**src/rtl/group_vec_pkg.sv**
```systemverilog
// Shared definitions for the grouped Vec-of-bundles link: field widths,
// packed-word geometry, field offsets and the per-element bundle struct.
// The packer and unpacker sides both import this package.
package group_vec_pkg;

    localparam int A_W    = 10;
    localparam int B_W    = 11;
    localparam int D_W    = 20;
    localparam int BAR_W  = D_W + 1;
    localparam int ELEM_W = A_W + B_W + 2 * BAR_W;
    localparam int WORD_W = 2 * ELEM_W;

    // Field offsets inside one element (LSB first).
    localparam int B_OFF      = 0;
    localparam int BAR0_D_OFF = B_W;
    localparam int BAR0_C_OFF = B_W + D_W;
    localparam int BAR1_D_OFF = B_W + BAR_W;
    localparam int BAR1_C_OFF = B_W + BAR_W + D_W;
    localparam int A_OFF      = B_W + 2 * BAR_W;

    typedef struct packed {
        logic           c;
        logic [D_W-1:0] d;
    } group_bar_t;

    // MSB-first declaration, so b lands at bit 0 and a at the top.
    typedef struct packed {
        logic [A_W-1:0]   a;
        group_bar_t [1:0] bar;
        logic [B_W-1:0]   b;
    } group_elem_t;

    // Extract element idx of a packed word.
    function automatic group_elem_t elem_at(input logic [WORD_W-1:0] word, input int idx);
        return group_elem_t'(word[idx * ELEM_W +: ELEM_W]);
    endfunction

endpackage

```
**src/rtl/group_vec_field_split.sv**
```systemverilog
// Pure wiring: splits a packed WORD_W word into the per-field ports of
// both Vec elements.
module group_vec_field_split
    import group_vec_pkg::*;
(
    input  logic [WORD_W-1:0] i_word,
    output logic [A_W-1:0]    o_a_0,
    output logic [A_W-1:0]    o_a_1,
    output logic [B_W-1:0]    o_b_0,
    output logic [B_W-1:0]    o_b_1,
    output logic              o_bar_c_0_0,
    output logic              o_bar_c_0_1,
    output logic              o_bar_c_1_0,
    output logic              o_bar_c_1_1,
    output logic [D_W-1:0]    o_bar_d_0_0,
    output logic [D_W-1:0]    o_bar_d_0_1,
    output logic [D_W-1:0]    o_bar_d_1_0,
    output logic [D_W-1:0]    o_bar_d_1_1
);

    group_elem_t w_elem_0;
    group_elem_t w_elem_1;

    assign w_elem_0 = elem_at(i_word, 0);
    assign w_elem_1 = elem_at(i_word, 1);

    assign o_a_0       = w_elem_0.a;
    assign o_b_0       = w_elem_0.b;
    assign o_bar_c_0_0 = w_elem_0.bar[0].c;
    assign o_bar_d_0_0 = w_elem_0.bar[0].d;
    assign o_bar_c_0_1 = w_elem_0.bar[1].c;
    assign o_bar_d_0_1 = w_elem_0.bar[1].d;

    assign o_a_1       = w_elem_1.a;
    assign o_b_1       = w_elem_1.b;
    assign o_bar_c_1_0 = w_elem_1.bar[0].c;
    assign o_bar_d_1_0 = w_elem_1.bar[0].d;
    assign o_bar_c_1_1 = w_elem_1.bar[1].c;
    assign o_bar_d_1_1 = w_elem_1.bar[1].d;

endmodule

```
**src/rtl/group_vec_unpacker.sv**
```systemverilog
// Receive side of the grouped Vec-of-bundles link. Collects NUM_BEATS beats
// into an assembly buffer, loads the completed word into an output register
// and presents it as per-field ports behind a valid/ready handshake.
// Framing violations drop the frame and pulse frame_err for one cycle.
module group_vec_unpacker
    import group_vec_pkg::*;
#(
    parameter int NUM_BEATS = 3
) (
    input  logic                          clock,
    input  logic                          reset,
    input  logic                          in_valid,
    output logic                          in_ready,
    input  logic [WORD_W/NUM_BEATS-1:0]   in_data,
    input  logic                          in_last,
    output logic                          out_valid,
    input  logic                          out_ready,
    output logic [A_W-1:0]                out_a_0,
    output logic [A_W-1:0]                out_a_1,
    output logic [B_W-1:0]                out_b_0,
    output logic [B_W-1:0]                out_b_1,
    output logic                          out_bar_c_0_0,
    output logic                          out_bar_c_0_1,
    output logic                          out_bar_c_1_0,
    output logic                          out_bar_c_1_1,
    output logic [D_W-1:0]                out_bar_d_0_0,
    output logic [D_W-1:0]                out_bar_d_0_1,
    output logic [D_W-1:0]                out_bar_d_1_0,
    output logic [D_W-1:0]                out_bar_d_1_1,
    output logic                          frame_err
);

    localparam int BEAT_W    = WORD_W / NUM_BEATS;
    localparam int CNT_W     = (NUM_BEATS > 1) ? $clog2(NUM_BEATS) : 1;
    localparam int LAST_SLOT = (NUM_BEATS - 1) * BEAT_W;
    localparam logic [CNT_W-1:0] LAST_CNT = CNT_W'(NUM_BEATS - 1);

    generate
        if ((WORD_W % NUM_BEATS) != 0) begin : g_bad_num_beats
            $error("group_vec_unpacker: WORD_W must be a multiple of NUM_BEATS");
        end
    endgenerate

    logic [CNT_W-1:0]  r_beat_cnt;
    logic [WORD_W-1:0] r_buf;
    logic [WORD_W-1:0] r_out_word;
    logic              r_out_valid;
    logic              r_frame_err;

    logic [CNT_W-1:0]  w_cnt_nxt;
    logic [WORD_W-1:0] w_buf_nxt;
    logic [WORD_W-1:0] w_word_nxt;
    logic [WORD_W-1:0] w_load_word;
    logic              w_valid_nxt;
    logic              w_err_nxt;
    logic              w_at_last;
    logic              w_in_ready;
    logic              w_fire;

    // The last slot may be taken only once the held frame can be replaced;
    // earlier slots keep flowing while the output is stalled.
    assign w_at_last  = (r_beat_cnt == LAST_CNT);
    assign w_in_ready = ~w_at_last | ~r_out_valid | out_ready;
    assign w_fire     = in_valid & w_in_ready;

    assign in_ready  = w_in_ready;
    assign out_valid = r_out_valid;
    assign frame_err = r_frame_err;

    // Complete word: buffered beats below, the current beat in the top slot.
    always_comb begin
        w_load_word = r_buf;
        w_load_word[LAST_SLOT +: BEAT_W] = in_data;
    end

    // Next-state for counter, buffer, output register, valid and error pulse.
    always_comb begin
        w_cnt_nxt  = r_beat_cnt;
        w_buf_nxt  = r_buf;
        w_word_nxt = r_out_word;
        w_err_nxt  = 1'b0;

        if (r_out_valid & out_ready) begin
            w_valid_nxt = 1'b0;
        end else begin
            w_valid_nxt = r_out_valid;
        end

        if (w_fire) begin
            if (w_at_last & in_last) begin
                // Load wins over a same-cycle retire.
                w_word_nxt  = w_load_word;
                w_valid_nxt = 1'b1;
                w_cnt_nxt   = '0;
            end else if (w_at_last | in_last) begin
                // Early or missing in_last: drop the frame, output untouched.
                w_err_nxt = 1'b1;
                w_cnt_nxt = '0;
            end else begin
                w_buf_nxt[int'(r_beat_cnt) * BEAT_W +: BEAT_W] = in_data;
                w_cnt_nxt = r_beat_cnt + CNT_W'(1);
            end
        end else begin
            w_cnt_nxt = r_beat_cnt;
        end
    end

    // State registers; reset discards partial beats and any held frame.
    always_ff @(posedge clock or posedge reset) begin
        if (reset) begin
            r_beat_cnt  <= '0;
            r_buf       <= '0;
            r_out_word  <= '0;
            r_out_valid <= 1'b0;
            r_frame_err <= 1'b0;
        end else begin
            r_beat_cnt  <= w_cnt_nxt;
            r_buf       <= w_buf_nxt;
            r_out_word  <= w_word_nxt;
            r_out_valid <= w_valid_nxt;
            r_frame_err <= w_err_nxt;
        end
    end

    group_vec_field_split u_field_split (
        .i_word      (r_out_word),
        .o_a_0       (out_a_0),
        .o_a_1       (out_a_1),
        .o_b_0       (out_b_0),
        .o_b_1       (out_b_1),
        .o_bar_c_0_0 (out_bar_c_0_0),
        .o_bar_c_0_1 (out_bar_c_0_1),
        .o_bar_c_1_0 (out_bar_c_1_0),
        .o_bar_c_1_1 (out_bar_c_1_1),
        .o_bar_d_0_0 (out_bar_d_0_0),
        .o_bar_d_0_1 (out_bar_d_0_1),
        .o_bar_d_1_0 (out_bar_d_1_0),
        .o_bar_d_1_1 (out_bar_d_1_1)
    );

endmodule

```
**config.mk**
```make
export PLATFORM = asap7
export DESIGN_NAME = group_vec_unpacker
export DESIGN_NICKNAME = d
export VERILOG_FILES = /design/src/rtl/group_vec_pkg.sv /design/src/rtl/group_vec_field_split.sv /design/src/rtl/group_vec_unpacker.sv
export SDC_FILE = /design/constraint.sdc
export NUM_CORES = 1
export LEC_CHECK = 0
export ABC_AREA = 1
export BUFFER_PORTS_ARGS = -buffer_cell BUFx2_ASAP7_75t_R
export CAP_MARGIN = 10
export CORE_AREA = 0.8 0.8 22.9 23.1
export CORNER = TC
export DETAILED_ROUTE_END_ITERATION = 7
export DIE_AREA = 0 0 23.7 23.9
export GPL_TIMING_DRIVEN = 0
export HOLD_SLACK_MARGIN = 2.0
export REMOVE_ABC_BUFFERS = 1
export SLEW_MARGIN = 30
export SYNTH_ARGS = -nofsm -noshare
export SYNTH_HDL_FRONTEND = slang
export SYNTH_SLANG_ARGS = --single-unit
```
**constraint.sdc**
```tcl
# times in ps, capacitances in fF
create_clock -name clock -period 1500 [get_ports clock]
set_input_delay 150 -clock clock [delete_from_list [all_inputs] [get_ports clock]]
set_output_delay 150 -clock clock [all_outputs]
set_load 3 [all_outputs]
```
## After elaboration in Yosys (flattened, before gate mapping)

Cells that the tools add are included.

- Bitwise logic cells: 10
- Eq/ne operators: 1
- Shifts and indexed selects: 2
- $mul: 1
- Multiplexer cells: 9
- Reduce and logical (&&, ||, !) cells: 2
- Add/sub/neg operators: 2

Operators by type and width:

| cell | number |
|---|---|
| $bwmux 126 | 1 |
| $shift 42x33->126 const A | 1 |
| $shiftx 42x33->126 | 1 |
| $neg 8->33 | 1 |
| $mul 2x5->7 const B | 1 |
| $mux 1 | 6 |
| $mux 2 | 2 |
| $not 1->1 | 4 |
| $and 1x1->1 | 3 |
| $or 1x1->1 | 3 |
| $reduce_and 3->1 | 1 |
| $add 2x1->2 const B | 1 |
| $eq 2x2->1 const B | 1 |
| $reduce_and 2->1 | 1 |

- Output and inout port bits: 129
- Register bits: 256

## Depth between registers and ports, before layout

Gate-level depths: netlist (run 1).

- Word-level depth: 6
- Mapped depth: 8

## By module

A second synthesis (run 1) with hierarchy kept.

- Cell total of the unflattened synthesis: 1284
- Area total of the unflattened synthesis: 177.060 sq um

By module, submodules not included:

| module | cells an instance | times used | area each (sq um) | sequential area each (sq um) |
|---|---|---|---|---|
| group_vec_unpacker | 1158 | 1 | 167.874 | 81.123 |
| group_vec_field_split | 126 | 1 | 9.185 | 0.000 |

## Worst setup path after synthesis (run 1)

Ideal clock, no wire load.

- Path type: input -> output
- From: input port out_ready
- To: output port in_ready
- Slack: 1156.9 ps
- Path buffers: 0
- Data required time: 1350.0 ps
- Cell stages on the path: 2
- Arrival time: 193.1 ps
- Path through: NOR2x1 NAND2x1

- Word-level cells in the longest chain between the ends: 1

RTL lines:

| what | RTL line | text |
|---|---|---|
| start: declaration | group_vec_unpacker.sv:17 | `input logic out_ready,` |
| $or 1x1->1 | group_vec_unpacker.sv:63 | `assign w_in_ready = ~w_at_last \| ~r_out_valid \| out_ready;` |
| end: declaration | group_vec_unpacker.sv:13 | `output logic in_ready,` |

No other way between the ends.

## Final worst setup path (run 1)

- From: input port out_ready
- To: register r_out_word[103]

- Word-level cells in the longest chain between the ends: 3

RTL lines:

| what | RTL line | text |
|---|---|---|
| $or 1x1->1 | group_vec_unpacker.sv:63 |  |
| $and 1x1->1 | group_vec_unpacker.sv:64 | `assign w_fire = in_valid & w_in_ready;` |
| $reduce_and 2->1 (no source line) | n/a |  |
| end signal: assignment | group_vec_unpacker.sv:119 | `r_out_word <= w_word_nxt;` |
| end: declaration | group_vec_unpacker.sv:46 | `logic [WORD_W-1:0] r_out_word;` |

No other way between the ends.
A chain may end at the register's enable or synchronous reset.

==> results of run 1 <==
==> power by group through the flow <==
stage,clock [mW],combinational (mW),sequential [mW]
finish,0.141,0.293,0.254
global route,0.149,0.310,0.257
CTS,0.144,0.297,0.254
detailed placement,0,0.295,0.258
global placement,0,0.287,0.259
floorplan,0,0.216,0.257
==> per-stage QoR <==
| stage | std cells | hold slack, ps |
|---|---|---|
| CTS | 1739 | 66.1 |
| finish | 1741 | 65.5 |
| detailed placement | 1714 | 66.3 |
| global route | 1741 | 67.7 |
| global placement | 1633 | 66.3 |
| floorplan | 1294 | 67.8 |
==> worst min-delay path by stage <==
stage               slack [ps]  cells past startpoint             from               to
global placement            66                      3   r_out_word[93]   r_out_word[93]
floorplan                   68                      3        r_buf[42]        r_buf[42]
finish                      65                      3  r_out_word[102]  r_out_word[102]
global route                68                      3   r_out_word[87]   r_out_word[87]
CTS                         66                      3   r_out_word[77]   r_out_word[77]
detailed placement          66                      3   r_out_word[96]   r_out_word[96]
==> tightest hold or removal path, stage by stage (launching register included) <==
cell and delay (ps):
DFFASRHQNx1 52, INVx1 11, OAI21x1 8, NAND2x1 8
==> layout by cell type, fill, tap and decap left out, types with 3 or more instances in the layout <==
cell / instances
BUFx10: 4
BUFx12f: 10
BUFx16f: 19
BUFx2: 176
BUFx24: 3
BUFx6f: 60
BUFx8: 5
DFFASRHQNx1: 214
INVx1: 256
NAND2x1: 254
NAND3x1: 127
NOR2x1: 4
OAI21x1: 212
TIEHIx1: 214
==> logic make-up after synthesis <==
group / after synthesis
DFF: 214
buffers and inverters: 338
other: 1
AOI/OAI and AO/OA: 215
and+or+nand+nor: 390
==> registers in the layout (all words and copies together) (netlist names) <==
| name | cells |
|---|---|
| out_valid | 1 |
| r_out_word | 126 |
| r_beat_cnt | 2 |
| frame_err | 1 |
| r_buf | 84 |
==> layer usage <==
| metal | track usage [%] | vias to the layer above | share of wire (%) |
|---|---|---|---|
| M5 | 1.50 | 0 | 3.1 |
| M3 | 15.4 | 465 | 49 |
| M6 | 0 | 0 | 0 |
| M1 | - | 4092 | - |
| M4 | 1.97 | 118 | 7.8 |
| M2 | 17.4 | 6230 | 40 |
| M7 | 0 | - | 0 |
==> area by class of cell <==
class / count / area (um2) / share of cell area (%)
Clock inverter: 4 / 0.408 / 0.195
Clock buffer: 21 / 5.41 / 2.58
Sequential cell: 214 / 81.1 / 38.7
Timing Repair Buffer: 258 / 28.4 / 13.5
Multi-Input combinational cell: 605 / 68.6 / 32.7
Tie cell: 214 / 9.36 / 4.46
Inverter: 261 / 11.7 / 5.56
Tap cell: 164 / 4.78 / 2.28
==> metrics.yaml, run 1 <==
sta:
  transition_time_at_the_pin_with_the_least_slew_margin_ps: 97.4
  worst_clock_skew_ps: 6.82
  totalNegativeSetupSlack_ps: 0
  fmaxAchievable_mhz: 2430
  min_period_over_period_pct: 27.4
  slew_headroom_pct: 69.5
  timing_max_transition_violations_final: 0
  min_period_ps: 411
  final.setup.worst_slack_ps: 1089
  hold_viol_final: 0
  grt_setup_unrepaired: "no"
  setup_viol: 0
synth:
  library_cells_used_by_synthesis: 19
  synth_compound_gate_area_share_pct: 14.9
  syn_area_um2: 168
  post-synth-top-area-fraction_pct: 48.3
  synthArstFlopShare_pct: 100
  simple_gate_fraction_of_synth_area_pct: 25.9
  synth_area_per_cell_um2: 0.145
  synth.top_cells.by_area: "DFFASRHQNx1 48%, OAI21x1 15%, NAND2x1 13%, NAND3x1 12%, INVx1 6.7%"
  ys.warnings.count: 1
  post_synth_fa_ha_maj_area_fraction_pct: 0
  ys_ff_latch: 214
  yosys.area_share.xor_xnor_pct: 0
  synth_flop_cell: "DFFASRHQNx1"
  synth.most_common_cell: "INVx1"
  synth.largest_area_cell: "DFFASRHQNx1"
  synth_seq_area_share_pct: 48.3
  top_cells_by_instance_count_after_synthesis: "257 x INVx1, 254 x NAND2x1, 214 x DFFASRHQNx1"
  netlist_instances: 1158
  dominant_combinational_cell_family_by_area_after_synthesis: "simple AND/OR/NAND/NOR gates"
drt:
  initialDrtViolationCount: 186
  vias_per_cell: 6.26
  finalWirelength_um: 3440
  route.vias.total: 10900
  detail_route.first_pass.iterations: 4
  drc: 0
  m3_length_um: 1700
  wl_m4_um: 270
  avgRoutedWirePerCell_um: 1.98
  m2_wire_length_um: 1370
  ant_nets: 0
worst_setup_path:
  path_buf_inv: 9
  worst_setup_path_startpoint: "out_ready"
  critical-path-top-delay-family: "buffers and inverters"
  cp.arrival_ps: 472
  worst_r2r_path_depth: 12
  cp_max_fo: 9
  path_cells: "BUFx2 > NOR2x1 > INVx1 > OAI21x1 > BUFx6f > BUFx6f > BUFx6f > BUFx6f > BUFx6f > BUFx6f > BUFx6f > OAI21x1 > NAND2x1"
  setup.reg_to_reg.worst_slack_ps: 1095
  critical_path_s_slowest_cell: "OAI21x1"
  levels_on_crit_path: 13
  worst_setup_path_end_kind: "register"
  startpoint_type: "input pin"
  critical-path-max-stage-delay_ps: 46
  critical_path.reg2reg.endpoint: "r_out_word[103]"
  req_time_crit_path_ps: 1561
  timing_worst_setup_path_type: "in -> reg"
  crit_path_end: "r_out_word[103]"
  rr_startpoint: "r_beat_cnt[1]"
  cp_common_cell: "BUFx6f"
die:
  fp-row-count: 82
  core_area_um2: 489
  start_util_pct: 34.3
  floorplan.die_area_um2: 566
  die_w_um: 23.7
  boundaryPins: 176
  chipHeight_um: 23.9
power_and_ir_drop:
  intPower_uw: 420
  pwr-share-comb_pct: 42.6
  power.sequential.fraction_pct: 36.9
  p_clk_share_pct: 20.5
  finalPower_uw: 688
  sw_frac_of_total_pct: 38.9
  peak_supply_drop_uv: 2620
  leakagePower_nw: 143
  p_switching_uw: 268
  power_per_cell_area_nw_per_um2: 3280
cts:
  numCtsBuffers: 15
  cts.root.buffer_cell: "BUFx8"
  cts.sinks: 214
  clock_latency_of_the_later_clocked_register_in_the_worst_skew_pair_ps: 83
  clkTransAtPathRegs_ps: 15
  cts_hold_buffers: 0
  ctsLongestPathBuffers: 3
  postCtsSetupBuffers: 0
  cts_max_level: 1
  tritoncts: "built"
  cts_resized: 0
global_routing:
  grtUsageTotal_pct: 7.44
  grt_pass1_wl_um: 5460
  grt_max_degree: 62
  first_global_vias: 10400
  global_route.overflow_total: 0
final_layout:
  area_growth_pct: 24.9
  post-route-util_pct: 42.9
  fraction_of_final_layout_cells_with_drive_strength_greater_than_1_pct: 18.5
  filler_cell_count: 2418
  diodes: 0
  final_area_um2: 210
  final_nets: 1616
placed_design:
  place.detailed.hpwl_um: 2510
  port_buffers: 175
  placement.setup.worst_slack_ps: 965
  place_congestion: 0.514
  postPlaceCellArea_um2: 203
run_status:
  status: "complete, no violations"
hold_path:
  hp_class: "reg -> reg"
flow_run:
  maxCapViolCount: 0
No activity file was read; power rests on OpenSTA's default activity.
==> run 2: changes to the inputs <==
- clock period: 1500 -> 380 ps (I/O delays scaled with it)
==> metrics.yaml, run 2 (synthesis results as in run 1) <==
run_status:
  status: "complete, no violations"
sta:
  slew_headroom_pct: 71.5
  min_period_over_period_pct: 97.3
  holdWs_ps: 9.68
  timing_max_transition_violations_final: 0
  worst_clock_skew_ps: 6.91
  fmaxAchievable_mhz: 2700
  grt_setup_unrepaired: "no"
  min_period_ps: 370
  final.setup.worst_slack_ps: 10.2
  transition_time_at_the_pin_with_the_least_slew_margin_ps: 91.3
  hold_viol_final: 0
  totalNegativeSetupSlack_ps: 0
  setup_viol: 0
hold_path:
  hp_class: "in -> reg"
  whs_path_depth: 4
  hold_path_startpoint: "in_valid"
flow_run:
  maxCapViolCount: 0
power_and_ir_drop:
  sw_frac_of_total_pct: 38.9
  peak_supply_drop_uv: 10300
  power.sequential.fraction_pct: 36.7
  p_switching_mw: 1.06
  finalPower_mw: 2.73
  leakagePower_nw: 150
  pwr-share-comb_pct: 43.0
  intPower_mw: 1.67
  power_per_cell_area_nw_per_um2: 12600
  p_clk_share_pct: 20.3
placed_design:
  place_congestion: 0.514
  postPlaceCellArea_um2: 203
  port_buffers: 175
  placement.setup.worst_slack_ps: -42.9
  place.detailed.hpwl_um: 2510
final_layout:
  final_cell_mix: "267 x BUFx2, 256 x INVx1, 254 x NAND2x1, 214 x DFFASRHQNx1, 214 x TIEHIx1"
  fraction_of_final_layout_cells_with_drive_strength_greater_than_1_pct: 23.1
  largestRegisters: "r_out_word x126, r_buf x84, r_beat_cnt x2"
  leading_cell_type_in_the_layout_fill_and_taps_excluded: "BUFx2"
  final_area_um2: 217
  diodes: 0
  regMostFlops: "r_out_word"
  area_growth_pct: 29.0
  final_nets: 1710
  largest_register_ff_count: 126
cts:
  numCtsBuffers: 15
  cts.sinks: 214
  ctsLongestPathBuffers: 3
  clock_latency_of_the_later_clocked_register_in_the_worst_skew_pair_ps: 83
  tritoncts: "built"
  clkTransAtPathRegs_ps: 14
  cts_max_level: 1
  cts.root.buffer_cell: "BUFx8"
  cts_resized: 0
drt:
  finalWirelength_um: 3520
  ant_nets: 0
  initialDrtViolationCount: 238
  avgRoutedWirePerCell_um: 1.92
  route.vias.total: 11300
  vias_per_cell: 6.15
  detail_route.first_pass.iterations: 4
  drc: 0
die:
  floorplan.die_area_um2: 566
  fp-row-count: 82
  start_util_pct: 34.3
  die_w_um: 23.7
  boundaryPins: 176
  chipHeight_um: 23.9
  core_area_um2: 489
worst_setup_path:
  startpoint_type: "register"
  req_time_crit_path_ps: 442
  timing_worst_setup_path_type: "reg -> reg"
  crit_path_end: "r_out_word[18]"
  worst_r2r_path_depth: 11
  critical_path.reg2reg.endpoint: "r_out_word[18]"
  cp_max_fo: 7
  worst_setup_path_startpoint: "r_beat_cnt[0]"
  rr_startpoint: "r_beat_cnt[0]"
  cp.arrival_ps: 432
  worst_setup_path_end_kind: "register"
  setup.reg_to_reg.worst_slack_ps: 10
global_routing:
  grt_max_degree: 62
  grt_pass1_wl_um: 5590
  global_route.overflow_total: 0
  grtUsageTotal_pct: 7.60
  first_global_vias: 10800
run 2: cell count changes in the layout (fill, tap and decap cells not counted), sizes merged:
| cell | change |
|---|---|
| BUF | +94 |
run 2: metrics by stage:
stage | util, % | instances
2_1_floorplan | - | 1294
3_3_place_gp | 38.5 | 1633
3_5_place_dp | 41.6 | 1714
4_1_cts | 44.1 | 1831
5_1_grt | 44.3 | 1835
6_report | 44.3 | 1835
run 2: how the worst min path moves through the flow:
stage / to / slack, ps
after floorplan: r_beat_cnt[0] / 35
after global placement: r_beat_cnt[0] / 62
after detailed placement: r_buf[13] / 56
after CTS: out_valid / 4
after global routing: out_valid / 7
final: r_beat_cnt[0] / 10
run 2: what timing repair did:
item                                   4_1_cts  5_1_grt
setup buffers                                1        2
cloned                                       0        0
endpoints found under the hold margin      158        0
hold buffers                                91        0
pin swaps                                    1        2
setup endpoints to repair                    8       52
run 2: critical path, cell delays in order (launching register included):
cell and delay [ps]:
DFFASRHQNx1 84, INVx1 21, NOR2x1 20, AOI21x1 36, BUFx6f 35, BUFx6f 24, BUFx6f 24, BUFx6f 24
BUFx6f 24, BUFx6f 23, NAND3x1 10, NAND2x1 11
run 2: area by class of cell:
cell class                      count  area, um2
Clock buffer                       21       5.41
Inverter                          261       11.7
Sequential cell                   214       81.1
Tie cell                          214       9.36
Clock inverter                      4      0.408
Fill cell                        2395        272
Timing Repair Buffer              352       35.3
Tap cell                          164       4.78
Multi-Input combinational cell    605       68.6
run 2: power groups by stage:
stage | sequential [mW] | combinational, mW | clock (mW)
floorplan | 1.01 | 0.854 | 0
global placement | 1.02 | 1.13 | 0
detailed placement | 1.02 | 1.16 | 0
CTS | 1.00 | 1.19 | 0.567
global route | 1.01 | 1.24 | 0.586
finish | 1.00 | 1.17 | 0.555
run 2: per-layer routing:
layer | global-route usage (%) | wire length [um] | share of wire, % | up-vias
M1 | - | - | - | 4280
M2 | 17.7 | 1380 | 39 | 6375
M3 | 16.0 | 1750 | 50 | 520
M4 | 1.86 | 284 | 8.1 | 113
M5 | 1.43 | 103 | 2.9 | 0
M6 | 0 | 0 | 0 | 0
M7 | 0 | 0 | 0 | -
==> run 3: changes to the inputs <==
- CAP_MARGIN: 10 -> default
- clock period: 380 -> 310 ps (I/O delays scaled with it)
==> metrics.yaml, run 3 (synthesis results as in run 1) <==
run_status:
  status: "complete, no violations"
sta:
  transition_time_at_the_pin_with_the_least_slew_margin_ps: 88.3
  final.setup.worst_slack_ps: 6.08
  min_period_over_period_pct: 98.0
  timing_max_transition_violations_final: 0
  min_period_ps: 304
  slew_headroom_pct: 72.4
  worst_clock_skew_ps: 6.51
  setup_viol: 0
  totalNegativeSetupSlack_ps: 0
  hold_viol_final: 0
  fmaxAchievable_mhz: 3290
cts:
  cts.root.buffer_cell: "BUFx8"
  ctsLongestPathBuffers: 3
  numCtsBuffers: 15
  clkTransAtPathRegs_ps: 16
  tritoncts: "built"
  clock_latency_of_the_later_clocked_register_in_the_worst_skew_pair_ps: 83
  cts.sinks: 214
  cts_max_level: 1
final_layout:
  leading_cell_type_in_the_layout_fill_and_taps_excluded: "BUFx2"
  fraction_of_final_layout_cells_with_drive_strength_greater_than_1_pct: 25.3
  largestRegisters: "r_out_word x126, r_buf x84, r_beat_cnt x2"
  area_growth_pct: 31.8
  final_cell_mix: "291 x BUFx2, 256 x INVx1, 254 x NAND2x1, 214 x DFFASRHQNx1, 214 x TIEHIx1"
  regMostFlops: "r_out_word"
  largest_register_ff_count: 126
  regArea_um2: 81.1
  multi_input_area_um2: 68.8
  final_nets: 1756
  filler_cell_count: 2370
  diodes: 0
worst_setup_path:
  worst_setup_path_startpoint: "r_beat_cnt[1]"
  cp_max_fo: 9
  cp.arrival_ps: 366
  cp_common_cell: "BUFx6f"
  path_cells: "INVx2 > NAND2x2 > OAI21x1 > BUFx6f > BUFx6f > BUFx6f > BUFx6f > BUFx6f > OAI21x1 > NAND2x1"
  worst_setup_path_end_kind: "register"
  rr_startpoint: "r_beat_cnt[1]"
  req_time_crit_path_ps: 372
  critical-path-max-stage-delay_ps: 66
  timing_worst_setup_path_type: "reg -> reg"
  path_buf_inv: 6
  critical_path_s_slowest_cell: "DFFASRHQNx1"
  startpoint_type: "register"
  critical-path-top-delay-family: "buffers and inverters"
drt:
  initialDrtViolationCount: 217
  ant_nets: 0
  vias_per_cell: 6.15
  avgRoutedWirePerCell_um: 1.94
  finalWirelength_um: 3650
  detail_route.first_pass.iterations: 4
  drc: 0
  route.vias.total: 11600
power_and_ir_drop:
  sw_frac_of_total_pct: 38.9
  p_clk_share_pct: 20.2
  power.sequential.fraction_pct: 36.4
  pwr-share-comb_pct: 43.4
  power_per_cell_area_nw_per_um2: 15200
  p_switching_mw: 1.31
  peak_supply_drop_uv: 12700
  leakagePower_nw: 156
  intPower_mw: 2.06
  finalPower_mw: 3.37
global_routing:
  global_route.overflow_total: 0
  grtUsageTotal_pct: 7.79
  first_global_vias: 11100
  grt_pass1_wl_um: 5720
  grt_max_degree: 62
die:
  floorplan.die_area_um2: 566
  start_util_pct: 34.3
  fp-row-count: 82
  chipHeight_um: 23.9
  boundaryPins: 176
  die_w_um: 23.7
  core_area_um2: 489
placed_design:
  placement.setup.worst_slack_ps: -106
  place.detailed.hpwl_um: 2510
  place_congestion: 0.514
  port_buffers: 175
flow_run:
  maxCapViolCount: 0
hold_path:
  hold_path_startpoint: "in_data[31]"
  hp_class: "in -> reg"
run 3: changes by cell type in the layout (fill, tap and decap cells not counted), sizes merged:
cell     before  now
BUF         373  418
CKINVDC       0    1
run 3: path summary, 6_finish.rpt:
path                       depth (start not counted)  slack [ps]             end
max                                               10           6  r_out_word[49]
min                                                5           7       r_buf[31]
max reg2reg                                       10           6  r_out_word[49]
min reg2reg                                        3          65  r_out_word[96]
max in group asynchronous                          8         176       frame_err
min in group asynchronous                          5          12  r_out_word[94]
run 3: stage by stage:
step / area [um2] / hold WS [ps] / cells / util, %
floorplan: 171 / 27.8 / 1294 / -
global placement: 188 / 55.2 / 1633 / 38.5
detailed placement: 203 / 49.1 / 1714 / 41.6
CTS: 219 / 2.06 / 1866 / 44.8
global route: 221 / 2.57 / 1881 / 45.2
finish: 221 / 6.51 / 1881 / 45.2
run 3: power groups by stage:
stage	combinational (mW)	clock, mW	sequential, mW
after floorplan	1.05	0	1.24
after global placement	1.39	0	1.25
after detailed placement	1.43	0	1.25
after CTS	1.47	0.695	1.23
after global routing	1.55	0.719	1.24
final	1.46	0.681	1.23
run 3: what timing repair did:
action,CTS,global route
hold buffers,115,0
pin swaps,5,3
setup buffers,18,19
setup endpoints to repair,155,117
gates resized for setup,9,8
gates cloned,0,2
endpoints found under the hold margin,208,0
run 3: metal layers:
metal  track usage, %  vias to the layer above  routed length, um
M1                  -                     4371                  -
M2               18.2                     6566               1450
M3               16.5                      521               1800
M4               1.83                      111                289
M5               1.44                        0                103
M6                  0                        0                  0
M7                  0                        -                  0
run 3: worst register-to-register path, stage by stage, from the launching register on:
cell and delay, ps:
DFFASRHQNx1 66, INVx2 19, NAND2x2 16, OAI21x1 23, BUFx6f 25, BUFx6f 24, BUFx6f 28, BUFx6f 26
BUFx6f 26, OAI21x1 15, NAND2x1 14
run 3: area by class of cell:
type,count,share of cell area (%)
well taps,164,2.16
multi-input cells,605,31.1
clock inverters,4,0.185
tie cells,214,4.23
inverters,261,5.39
clock buffers,21,2.45
flip-flops and latches,214,36.7
repair buffers,397,17.7
repair inverters,1,0.0527
